**src/rtl/vga_timing_ctrl.sv**
```systemverilog
// vga_timing_ctrl: VGA raster timing generator with a 2-cycle pixel fetch/output pipeline.
// Define VGA_TEST_PATTERN_EN to fill underflowed pixels with 8 vertical colour bars instead of black.
module vga_timing_ctrl #(
    parameter int H_ACTIVE = 640,
    parameter int H_FP     = 16,
    parameter int H_SYNC   = 96,
    parameter int H_BP     = 48,
    parameter int V_ACTIVE = 480,
    parameter int V_FP     = 10,
    parameter int V_SYNC   = 2,
    parameter int V_BP     = 33,
    parameter bit SYNC_POL = 1'b0
) (
    input  logic        clock,
    input  logic        reset,
    input  logic        i_enable,
    output logic        o_pix_req,
    output logic [9:0]  o_pix_x,
    output logic [9:0]  o_pix_y,
    input  logic        i_pix_valid,
    input  logic [23:0] i_pix_rgb,
    output logic        o_frame_start,
    output logic        o_data_en,
    output logic        o_hsync,
    output logic        o_vsync,
    output logic [7:0]  o_r,
    output logic [7:0]  o_g,
    output logic [7:0]  o_b,
    output logic        o_busy,
    output logic        o_underflow,
    input  logic        i_underflow_clr
);
    localparam logic [9:0] H_LAST = 10'(H_ACTIVE + H_FP + H_SYNC + H_BP - 1);
    localparam logic [9:0] V_LAST = 10'(V_ACTIVE + V_FP + V_SYNC + V_BP - 1);
    localparam logic [9:0] HA     = 10'(H_ACTIVE);
    localparam logic [9:0] VA     = 10'(V_ACTIVE);
    localparam logic [9:0] HS0    = 10'(H_ACTIVE + H_FP);
    localparam logic [9:0] HS1    = 10'(H_ACTIVE + H_FP + H_SYNC);
    localparam logic [9:0] VS0    = 10'(V_ACTIVE + V_FP);
    localparam logic [9:0] VS1    = 10'(V_ACTIVE + V_FP + V_SYNC);

    typedef enum logic [1:0] {IDLE, RUN, DRAIN} state_t;
    state_t state, state_nx;

    logic [9:0]  h_cnt, v_cnt;
    logic        h_end, v_end, hs_on, vs_on;
    logic        d1_de, d1_hs, d1_vs;
    logic [23:0] fill;

    assign h_end         = h_cnt == H_LAST;
    assign v_end         = v_cnt == V_LAST;
    assign hs_on         = h_cnt >= HS0 && h_cnt < HS1;
    assign vs_on         = v_cnt >= VS0 && v_cnt < VS1;
    assign o_busy        = state != IDLE;
    assign o_pix_req     = o_busy && h_cnt < HA && v_cnt < VA;
    assign o_pix_x       = h_cnt;
    assign o_pix_y       = v_cnt;
    assign o_frame_start = o_busy && h_cnt == '0 && v_cnt == '0;

    always_comb begin
        state_nx = state;
        case (state)
            IDLE:    state_nx = i_enable ? RUN : IDLE;
            RUN:     state_nx = i_enable ? RUN : DRAIN;
            DRAIN:   state_nx = i_enable ? RUN : (h_end && v_end) ? IDLE : DRAIN;
            default: state_nx = IDLE;
        endcase
    end

    always_ff @(posedge clock) begin
        state <= reset ? IDLE : state_nx;
    end

    // Counters sit at (0,0) while idle so the first RUN cycle is position (0,0).
    always_ff @(posedge clock) begin
        if (reset || state == IDLE) begin
            h_cnt <= '0;
            v_cnt <= '0;
        end else begin
            h_cnt <= h_end ? '0 : h_cnt + 10'd1;
            if (h_end)
                v_cnt <= v_end ? '0 : v_cnt + 10'd1;
        end
    end

`ifdef VGA_TEST_PATTERN_EN
    logic [9:0] d1_x;
    logic [2:0] bar;
    always_ff @(posedge clock) begin
        d1_x <= reset ? '0 : h_cnt;
    end
    assign bar  = 3'(d1_x / 10'(H_ACTIVE / 8));
    assign fill = {{8{bar[2]}}, {8{bar[1]}}, {8{bar[0]}}};
`else
    assign fill = '0;
`endif

    // Stage 1 tracks the request; stage 2 merges the returned pixel (or fill) with timing.
    always_ff @(posedge clock) begin
        if (reset) begin
            d1_de       <= 1'b0;
            d1_hs       <= 1'b0;
            d1_vs       <= 1'b0;
            o_data_en   <= 1'b0;
            o_hsync     <= ~SYNC_POL;
            o_vsync     <= ~SYNC_POL;
            o_r         <= '0;
            o_g         <= '0;
            o_b         <= '0;
            o_underflow <= 1'b0;
        end else begin
            d1_de           <= o_pix_req;
            d1_hs           <= hs_on;
            d1_vs           <= vs_on;
            o_data_en       <= d1_de;
            o_hsync         <= d1_hs ? SYNC_POL : ~SYNC_POL;
            o_vsync         <= d1_vs ? SYNC_POL : ~SYNC_POL;
            {o_r, o_g, o_b} <= !d1_de ? 24'h0 : i_pix_valid ? i_pix_rgb : fill;
            o_underflow     <= (d1_de && !i_pix_valid) || (o_underflow && !i_underflow_clr);
        end
    end
endmodule

```
**config.mk**
```make
export PLATFORM = asap7
export DESIGN_NAME = vga_timing_ctrl
export DESIGN_NICKNAME = d
export VERILOG_FILES = /design/src/rtl/vga_timing_ctrl.sv
export SDC_FILE = /design/constraint.sdc
export NUM_CORES = 1
export LEC_CHECK = 0
export BUFFER_PORTS_ARGS = -buffer_cell BUFx2_ASAP7_75t_R
export CAP_MARGIN = 20
export CORE_MARGIN = 1
export CORE_UTILIZATION = 52
export CORNER = BC
export DETAILED_ROUTE_END_ITERATION = 16
export PLACE_DENSITY = 0.79
export SYNTH_ARGS = -nofsm -noshare
export SYNTH_HDL_FRONTEND = slang
export SYNTH_SLANG_ARGS = --single-unit
```
**constraint.sdc**
```tcl
# times in ps, capacitances in fF
create_clock -name clock -period 220 [get_ports clock]
set_input_delay 11 -clock clock [delete_from_list [all_inputs] [get_ports clock]]
set_output_delay 11 -clock clock [all_outputs]
set_load 1 [all_outputs]
```
==> run metrics, run 1 <==
total number of vias=2893; P&R area growth vs syn=45.1%; synthesized area=32.3 µm²; DIE AREA=~100 µm²; worst stage delay on the critical path=46 ps; clock transition at the registers of the reported paths=35 ps; Power Density=15200 mW/mm²; FP Rows=28; relative slew slack=0.606; Final Instance Area=46.8 µm²; clock root cell=BUFx2; Worst Setup SP=o_pix_x[0]; Bufs and invs on worst path=2; Setup TNS=0 ps; Synth cell types=31; Hold Crit Class=primary input to flip-flop; Setup Skew=4.59 ps; GRT Resource Usage Total=0.106; nets=roughly 440; CTS tree=done; Comb pwr share=0.090; detailed placement HPWL=502 µm; crit path capture=o_frame_start; TritonRoute pass-1 iters=3; clock group share of total power=0.391; sw frac=0.208; Most used DFF post-synth=DFFHQNx1; Slew @ Worst Pin=126 ps; Setup crit end kind=primary output; post-synthesis adder-cell area fraction=0; Critical Path, Cell by Cell=BUFx3, AND4x1, AND5x1, AND5x1, BUFx3; Yosys reg bits=53; r2r endpoint=o_pix_y[7]; RePlAce Congestion=0.508; CTS Buffer Depth=2; Num CTS Buffers=5; largest family of logic cells by synthesized area=simple AND/OR/NAND/NOR gates; sequential share of power=0.518; WL/cell=1.77 µm; Via density=around 6.2; async set-or-reset flop fraction in the synthesized netlist=0; H-tree depth=2; post-synthesis sequential area ratio=0.479; area of the core=59.2 µm²; startpoint class of the critical path=flip-flop; Reg-to-Reg Start=o_pix_x[3]; vias in the first global route=approximately 2800; worst-skew pair later-pin latency=43 ps; Max IR drop VDD=6.10 mV; r2r worst-path depth=4; Worst Path Required=approximately 210 ps; final-report setup violation count=0; status=completed; first-pass GRT wire length=between 1000 and 1500 µm; Psw=0.148 mW; Fin. Hold Viols=0; post-synthesis compound-gate area fraction=0.0881; Setup WS pre-CTS=26.5 ps; total power=0.712 mW; Internal=~0.56 mW; Starting Density=0.545; P_leak=30.6 nW; stages on the worst setup path=5; Mapped Nets=276; max-slew violation count=0; Die Ht=9.88 µm; critical path arrival=201 ps; simple logic cell fraction of the synthesized area=0.309; Avg Cell Area, Syn=0.131 µm²; die width=9.88 µm; placed cell area=39.2 µm²; Yosys warnings=1; worst-path maximum fanout=5; Slowest-stage cell, CP=DFFHQNx1; fin crit share=0.966; 1st-iter DRT viols=57; Remaining Overflow, GRT=0; share of cells above drive strength 1=0.505; post-route ant nets=0; xor/xnor share of the synthesized area=0.0199; Remaining DRCs=0; cell accounting for the most synthesized area=DFFHQNx1; fin crit period=212 ps; RSZ-0062 raised after global routing=false; Max-Cap Viols=0; Final WS setup=7.58 ps; top cells by area, synth=DFFHQNx1 (48%), AND3x1 (9.2%), INVx1 (6.9%); Max Clock Freq=about 4.7 GHz; largest net degree at the start of global routing=26; antenna diode count=0; area fraction of the dominant cell type after synthesis=0.479; Mapped Cells=247; I/O pin cnt=80; r2r setup slk=23 ps; DRT Wirelength=834 µm; Sink Count=53; Port Buf Inserts=79; critical path type=flip-flop to primary output; Crit path max-delay family=simple AND/OR/NAND/NOR gates
[per-layer routing]
metal	vias to the layer above	wire, µm	global-route usage	share of wire
M4	42	85	0.0314	0.10
M7	-	0	0	0
M1	1155	-	-	-
M5	0	34	0.0327	0.041
M2	1508	297	0.224	0.36
M6	0	0	0	0
M3	188	416	0.224	0.50
[per-stage QoR]
| stage | hold WS (ps) | utilization | std cells |
|---|---|---|---|
| after CTS | 0.289 | 0.790 | 469 |
| final | 1.30 | 0.791 | 470 |
| after global placement | 23.0 | 0.662 | 377 |
| after global routing | 0.704 | 0.791 | 470 |
| after floorplan | 11.0 | - | 247 |
| after detailed placement | 23.1 | 0.662 | 377 |
[layout make-up]
| type | count | area, µm² |
|---|---|---|
| flip-flops and latches | 53 | 15.5 |
| multi-input cells | 130 | 13.4 |
| repair buffers | 171 | 12.7 |
| fillers | 273 | 12.4 |
| inverters | 52 | 2.29 |
| well taps | 56 | 1.63 |
| clock buffers | 8 | 1.31 |
[tightest hold or removal path, delay by kind of cell]
family                 cells  cell delay [ps]
buffers and inverters      2               25
and+or+nand+nor            2               21
[sequential cells by signal, indices dropped and copies added (netlist names), 2 cells and up]
signal,cells
o_pix_y,10
o_pix_x,10
o_b,8
o_r,8
o_g,8
state,2
[power by group through the flow]
stage                     sequential [mW]  combinational, mW  clock [mW]
after global placement              0.383             0.0388           0
after detailed placement            0.383             0.0391           0
after CTS                           0.369             0.0622       0.279
after global routing                0.369             0.0669       0.288
final                               0.369             0.0644       0.278
after floorplan                     0.383             0.0205           0
[Yosys cell counts, types with 3 or more instances]
cell type,instances
AND2x2,8
AND3x1,34
AND4x1,9
AND5x1,5
AO21x1,9
BUFx2,8
DFFHQNx1,53
INVx1,51
NAND2x1,5
NOR2x1,6
NOR3x1,3
OAI21x1,4
OR2x2,7
OR3x1,9
OR4x1,8
OR5x1,6
XNOR2x2,4
[cells by family (layout without fill, tap and decap cells)]
logic type	count (synthesis)	after routing
and+or+nand+nor	103	103
buffers and inverters	64	231
DFF	53	53
AOI/OAI and AO/OA	23	23
xor gates and xnor gates	4	4
[what timing repair did]
action | CTS | global route
resized for setup | 2 | 1
setup endpoints to repair | 1 | 1
pin swaps | 0 | 3
hold buffers | 78 | 1
setup buffers | 6 | 0
endpoints found under the hold margin | 31 | 1
[worst min path at each step]
stage	startpoint	end	cells past startpoint
3_5_place_dp	i_pix_rgb[9]	o_g[1]	2
4_1_cts	i_enable	state[0]	3
5_1_grt	reset	d1_hs	4
3_3_place_gp	i_pix_rgb[13]	o_g[5]	2
2_1_floorplan	i_pix_rgb[0]	o_b[0]	1
6_report	reset	d1_hs	4
[layout by cell type, fill, tap and decap left out, types with 2 or more instances in the layout]
cell	n
BUFx2	163
INVx1	51
DFFHQNx1	51
AND3x1	34
BUFx3	14
AO21x1	9
AND4x1	9
OR3x1	9
OR4x1	8
AND2x2	8
OR2x2	7
OR5x1	6
NOR2x1	6
NAND2x1	5
AND5x1	5
XNOR2x2	4
OAI21x1	4
NOR3x1	3
OA211x2	2
OA31x2	2
OAI22x1	2
BUFx24	2
DFFHQNx2	2
(Power assumes the default switching activity.)
==> inputs of run 2 (changes only) <==
--- a/config.mk
+++ b/config.mk
@@ -8,10 +8,10 @@
 export BUFFER_PORTS_ARGS = -buffer_cell BUFx2_ASAP7_75t_R
 export CAP_MARGIN = 20
 export CORE_MARGIN = 1
-export CORE_UTILIZATION = 52
+export CORE_UTILIZATION = 47
 export CORNER = BC
 export DETAILED_ROUTE_END_ITERATION = 16
-export PLACE_DENSITY = 0.79
+export PLACE_DENSITY = 0.76
 export SYNTH_ARGS = -nofsm -noshare
 export SYNTH_HDL_FRONTEND = slang
 export SYNTH_SLANG_ARGS = --single-unit
==> constraint.sdc (replaced) <==
# times in ps, capacitances in fF
create_clock -name clock -period 170 [get_ports clock]
set_input_delay 8.5 -clock clock [delete_from_list [all_inputs] [get_ports clock]]
set_output_delay 8.5 -clock clock [all_outputs]
set_load 1 [all_outputs]
==> run metrics, run 2 (synthesized netlist as in run 1, its figures left out) <==
startpoint class of the critical path=flip-flop (unchanged); Reg-to-Reg Start=o_pix_x[0] (was o_pix_x[3]); max-slew violation count=0 (unchanged); clock transition at the registers of the reported paths=37 ps (was 35 ps); Bufs and invs on worst path=1 (was 2); Critical Path, Cell by Cell=AND4x1, AND2x2, AND5x1, AND5x1, BUFx3 (was BUFx3, AND4x1, AND5x1, AND5x1, BUFx3); area of the core=66.5 µm² (was 59.2 µm²); DIE AREA=106 µm² (was 97.6 µm²); Multi-input gate area=14.1 µm² (was 13.4 µm²); hold path endpoint=d1_de (was d1_hs); RePlAce Congestion=0.530 (was 0.508); FP Rows=30 (was 28); die width=10.3 µm (was 9.88 µm); most frequent CP cell=AND5x1; fin crit period=a little over 200 ps; Worst Path Required=162 ps (was 209 ps); Setup TNS=-50.1 ps (was 0 ps); Layout Utilization=0.761 (was 0.791); RSZ-0062 raised after global routing=true (was false); detailed placement HPWL=542 µm (was 502 µm); final-report setup violation count=6 (was 0); commonest cells after routing, fill and taps aside=BUFx2 (162), INVx1 (51), DFFHQNx1 (49) (was BUFx2 (163), INVx1 (51), DFFHQNx1 (51)); post-route ant nets=0 (unchanged); Setup Skew=4.68 ps (was 4.59 ps); Max Clock Freq=4.81 GHz; placed insts=399 (was 377); Finished Layout Cells=506 (was 470); P&R area growth vs syn=56.9% (was 45.1%); r2r worst-path depth=5 (was 4); wire length on M3=422 µm (was 416 µm); P_leak=36.2 nW (was 30.6 nW); Slew @ Worst Pin=68.5 ps (was 126 ps); total power=0.894 mW (was 0.712 mW); Power Density=17700 mW/mm² (was 15200 mW/mm²); H-tree depth=2 (unchanged); fillcell total=273 (unchanged); Final Instance Area=50.6 µm² (was 46.8 µm²); Port Buf Inserts=79 (unchanged); 1st-iter DRT viols=34 (was 57); Sequential Area=15.5 µm² (about the same); total number of vias=3017 (was 2893); Fin. Hold Viols=0 (unchanged); antenna diode count=0 (unchanged); share of cells above drive strength 1=0.558 (was 0.505); first-pass GRT wire length=1320 µm (about the same); GRT Resource Usage Total=0.0946 (was 0.106); Remaining Overflow, GRT=0 (unchanged); worst-skew pair later-pin latency=44 ps (was 43 ps); I/O pin cnt=80 (unchanged); hold path depth=4 (unchanged); worst-path maximum fanout=2 (was 5); TritonRoute pass-1 iters=4 (was 3); Remaining DRCs=0 (unchanged); Die Ht=10.3 µm (was 9.88 µm); vias in the first global route=2915 (was 2765); r2r endpoint=o_pix_y[4] (was o_pix_y[7]); Final WS setup=-37.9 ps (was 7.58 ps); Via density=5.96 (was 6.16); relative slew slack=0.786 (was 0.606); status=finished, violations left (was completed); critical path type=flip-flop to primary output (unchanged); Starting Density=0.485 (was 0.545); hold path startpoint=reset (unchanged); fin crit share=1.22; Hold Crit Class=primary input to flip-flop (unchanged); failing checks=setup timing; M4 wire len=92 µm (was 85 µm); Max-Cap Viols=0 (unchanged); critical path arrival=199 ps (was 201 ps); nets=474 (was 442); worst stage delay on the critical path=45 ps (was 46 ps); Setup crit end kind=primary output (unchanged); r2r setup slk=-4 ps (was 23 ps); Sink Count=53 (unchanged); WL/cell=1.68 µm (was 1.77 µm); Slowest-stage cell, CP=DFFHQNx1 (unchanged); DRT Wirelength=849 µm (was 834 µm); most common cell after layout, fill and taps aside=BUFx2 (unchanged); CTS Buffer Depth=2 (unchanged); Max IR drop VDD=7.92 mV (was 6.10 mV); Crit path max-delay family=simple AND/OR/NAND/NOR gates (unchanged); clock root cell=BUFx2 (unchanged); CTS tree=done (unchanged); largest net degree at the start of global routing=26 (unchanged); placed cell area=41.0 µm² (was 39.2 µm²); Routed M2 length=315 µm (was 297 µm); Num CTS Buffers=5 (unchanged)
[run 2: cell types whose count changed in the layout (fill, tap and decap cells not counted), sizes merged]
cell / previous run / this run
INV: 52 / 53
BUF: 179 / 210
[run 2: cell type report]
cell class              instances  share of cell area
multi-input cells             130               0.279
clock inverters                 1             0.00230
clock buffers                   7              0.0204
repair buffers                203               0.312
flip-flops and latches         53               0.306
well taps                      60              0.0346
inverters                      52              0.0452
[run 2: how the worst max path moves through the flow]
stage	startpoint	end	slack [ps]	cells after the start
2_1_floorplan	o_pix_x[0]	o_pix_y[7]	-6	4
3_3_place_gp	o_pix_x[0]	o_pix_x[6]	-6	5
3_5_place_dp	o_pix_x[0]	o_pix_x[6]	-6	5
4_1_cts	o_pix_y[8]	o_frame_start	-48	5
5_1_grt	o_pix_y[8]	o_frame_start	-44	5
6_report	o_pix_y[8]	o_frame_start	-38	5
[run 2: worst register-to-register path: stages (launching register included)]
cell      delay (ps)
DFFHQNx2          49
OR4x2             40
OR4x1             35
BUFx3             18
OAI21x1            9
AND3x1            18
[run 2: metal layers]
| layer | GRT usage | share of wire | up-vias |
|---|---|---|---|
| M1 | - | - | 1218 |
| M7 | 0 | 0 | - |
| M4 | 0.0284 | 0.11 | 23 |
| M6 | 0 | 0 | 0 |
| M2 | 0.210 | 0.37 | 1572 |
| M5 | 0.0199 | 0.021 | 0 |
| M3 | 0.199 | 0.50 | 204 |
[run 2: what timing repair did]
item | in CTS | in global routing
hold buffers | 79 | 1
gates resized for setup | 6 | 13
hold endpoints to repair | 31 | 1
setup buffers | 11 | 9
endpoints found under the setup margin | 10 | 10
pin swaps | 13 | 13
[run 2: power by group]
group | internal [mW] | switching, mW
sequential | 0.474 | 0.00306
combinational | 0.0531 | 0.0343
clock | 0.166 | 0.163
[run 2: through the flow]
stage	hold WS [ps]	setup slack (ps)
global placement	20.5	-5.91
CTS	2.41	-47.7
detailed placement	20.7	-6.36
floorplan	8.51	-6.42
finish	4.88	-37.9
global route	4.28	-43.5
==> inputs of run 3 (changes only) <==
==> constraint.sdc (replaced) <==
# times in ps, capacitances in fF
create_clock -name clock -period 170 [get_ports clock]
set_input_delay 25.5 -clock clock [delete_from_list [all_inputs] [get_ports clock]]
set_output_delay 25.5 -clock clock [all_outputs]
set_load 1 [all_outputs]
==> run metrics, run 3 (synthesized netlist as in run 1, its figures left out) <==
Sink Count=53 (unchanged); WHS=1.51 ps (was 4.88 ps); Power Density=16200 mW/mm² (was 17700 mW/mm²); antenna diode count=0 (unchanged); area of the core=66.5 µm² (unchanged); Remaining Overflow, GRT=0 (unchanged); max-slew violation count=0 (unchanged); commonest cells after routing, fill and taps aside=BUFx2 (126), DFFHQNx1 (48), INVx1 (47) (was BUFx2 (162), INVx1 (51), DFFHQNx1 (49)); fin crit period=225 ps (was 208 ps); critical path type=flip-flop to primary output (unchanged); DRT Wirelength=786 µm (was 849 µm); Num CTS Buffers=5 (unchanged); hold path startpoint=i_pix_rgb[11] (was reset); worst-path maximum fanout=4 (was 2); Slowest-stage cell, CP=DFFHQNx1 (unchanged); WL/cell=1.67 µm (was 1.68 µm); total power=0.770 mW (was 0.894 mW); Max Clock Freq=4.44 GHz (was 4.81 GHz); worst stage delay on the critical path=44 ps (was 45 ps); worst-skew pair later-pin latency=44 ps (about the same); Hold Crit Class=primary input to flip-flop (unchanged); status=finished, violations left (unchanged); DIE AREA=106 µm² (unchanged); Remaining DRCs=0 (unchanged); post-route ant nets=0 (unchanged); I/O pin cnt=80 (unchanged); Slew @ Worst Pin=67.2 ps (was 68.5 ps); relative slew slack=0.790 (was 0.786); TritonRoute pass-1 iters=3 (was 4); clock transition at the registers of the reported paths=36 ps (was 37 ps); H-tree depth=2 (unchanged); RSZ-0062 raised after global routing=true (unchanged); most common cell after layout, fill and taps aside=BUFx2 (unchanged); share of cells above drive strength 1=0.527 (was 0.558); GRT Resource Usage Total=0.0854 (was 0.0946); Reg-to-Reg Start=o_pix_x[1] (was o_pix_x[0]); Final WS setup=-55.0 ps (was -37.9 ps); placed cell area=41.5 µm² (was 41.0 µm²); Setup Skew=4.67 ps (was 4.68 ps); RePlAce Congestion=0.527 (was 0.530); CTS tree=done (unchanged); final-report setup violation count=12 (was 6); Worst Path Required=145 ps (was 162 ps); Critical Path, Cell by Cell=BUFx3, AND4x1, AND5x1, AND5x1, BUFx3 (was AND4x1, AND2x2, AND5x1, AND5x1, BUFx3); FP Rows=30 (unchanged); Setup crit end kind=primary output (unchanged); Max IR drop VDD=4.77 mV (was 7.92 mV); Via density=6.01 (was 5.96); Setup WS pre-CTS=-6.18 ps (was -6.36 ps); first-pass GRT wire length=1190 µm (was 1320 µm); P_leak=34.1 nW (was 36.2 nW); Finished Layout Cells=472 (was 506); clock root cell=BUFx2 (unchanged); total number of vias=2836 (was 3017); Port Buf Inserts=79 (unchanged); 1st-iter DRT viols=50 (was 34); startpoint class of the critical path=flip-flop (unchanged); die width=10.3 µm (unchanged); failing checks=setup timing (unchanged); nets=440 (was 474); placed insts=405 (was 399); Worst Setup SP=o_pix_x[2] (was o_pix_y[8]); Setup TNS=-107 ps (was -50.1 ps); Layout Utilization=0.715 (was 0.761); CTS Buffer Depth=2 (unchanged); Starting Density=0.485 (unchanged); critical path arrival=199 ps (about the same); detailed placement HPWL=542 µm (about the same); largest net degree at the start of global routing=26 (unchanged); Final Instance Area=47.6 µm² (was 50.6 µm²); Max-Cap Viols=0 (unchanged); fin crit share=1.32 (was 1.22); Fin. Hold Viols=0 (unchanged); vias in the first global route=2589 (was 2915); Die Ht=10.3 µm (unchanged); r2r setup slk=-4 ps (about the same); P&R area growth vs syn=47.4% (was 56.9%)
-- run 3: timing repair --
action | CTS | global route
endpoints found under the setup margin | 13 | 22
hold endpoints to repair | 25 | 18
gates resized for setup | 8 | 17
pin swaps | 13 | 5
setup buffers | 13 | 4
cloned | 0 | 0
hold buffers | 27 | 17
-- run 3: final cells by class --
class                      instances  area [µm²]
clock buffer                       6       0.437
clock inverter                     2       0.175
fill                             331        18.9
inverter                          52        2.38
multi-input combinational        130        13.9
sequential                        53        15.5
tap                               60        1.75
timing repair buffer             169        13.4
-- run 3: routing by layer --
layer  part of all wire  up-vias  track usage  routed length (µm)
M4                 0.10       34       0.0307                  81
M5                0.024        0       0.0210                  19
M6                    0        0            0                   0
M2                 0.38     1456        0.188                 301
M3                 0.49      196        0.174                 384
M7                    0        -            0                   0
M1                    -     1150            -                   -
-- run 3: path summary, 6_finish.rpt --
check	end	cells after the start
worst min register to register	o_hsync	1
worst min-delay path	o_g[3]	3
worst max-delay path	o_frame_start	5
worst max register to register	o_pix_y[8]	4
-- run 3: report_power, final --
part | internal [mW] | switching [mW]
registers | 0.474 | 0.00290
logic | 0.0474 | 0.0321
clock network | 0.0573 | 0.156
total | 0.579 | 0.191
-- run 3: critical path, delay by kind of cell (launching register included) --
kind,cells,cell delay (ps)
buffers and inverters,2,32
DFF,1,44
and+or+nand+nor,3,80
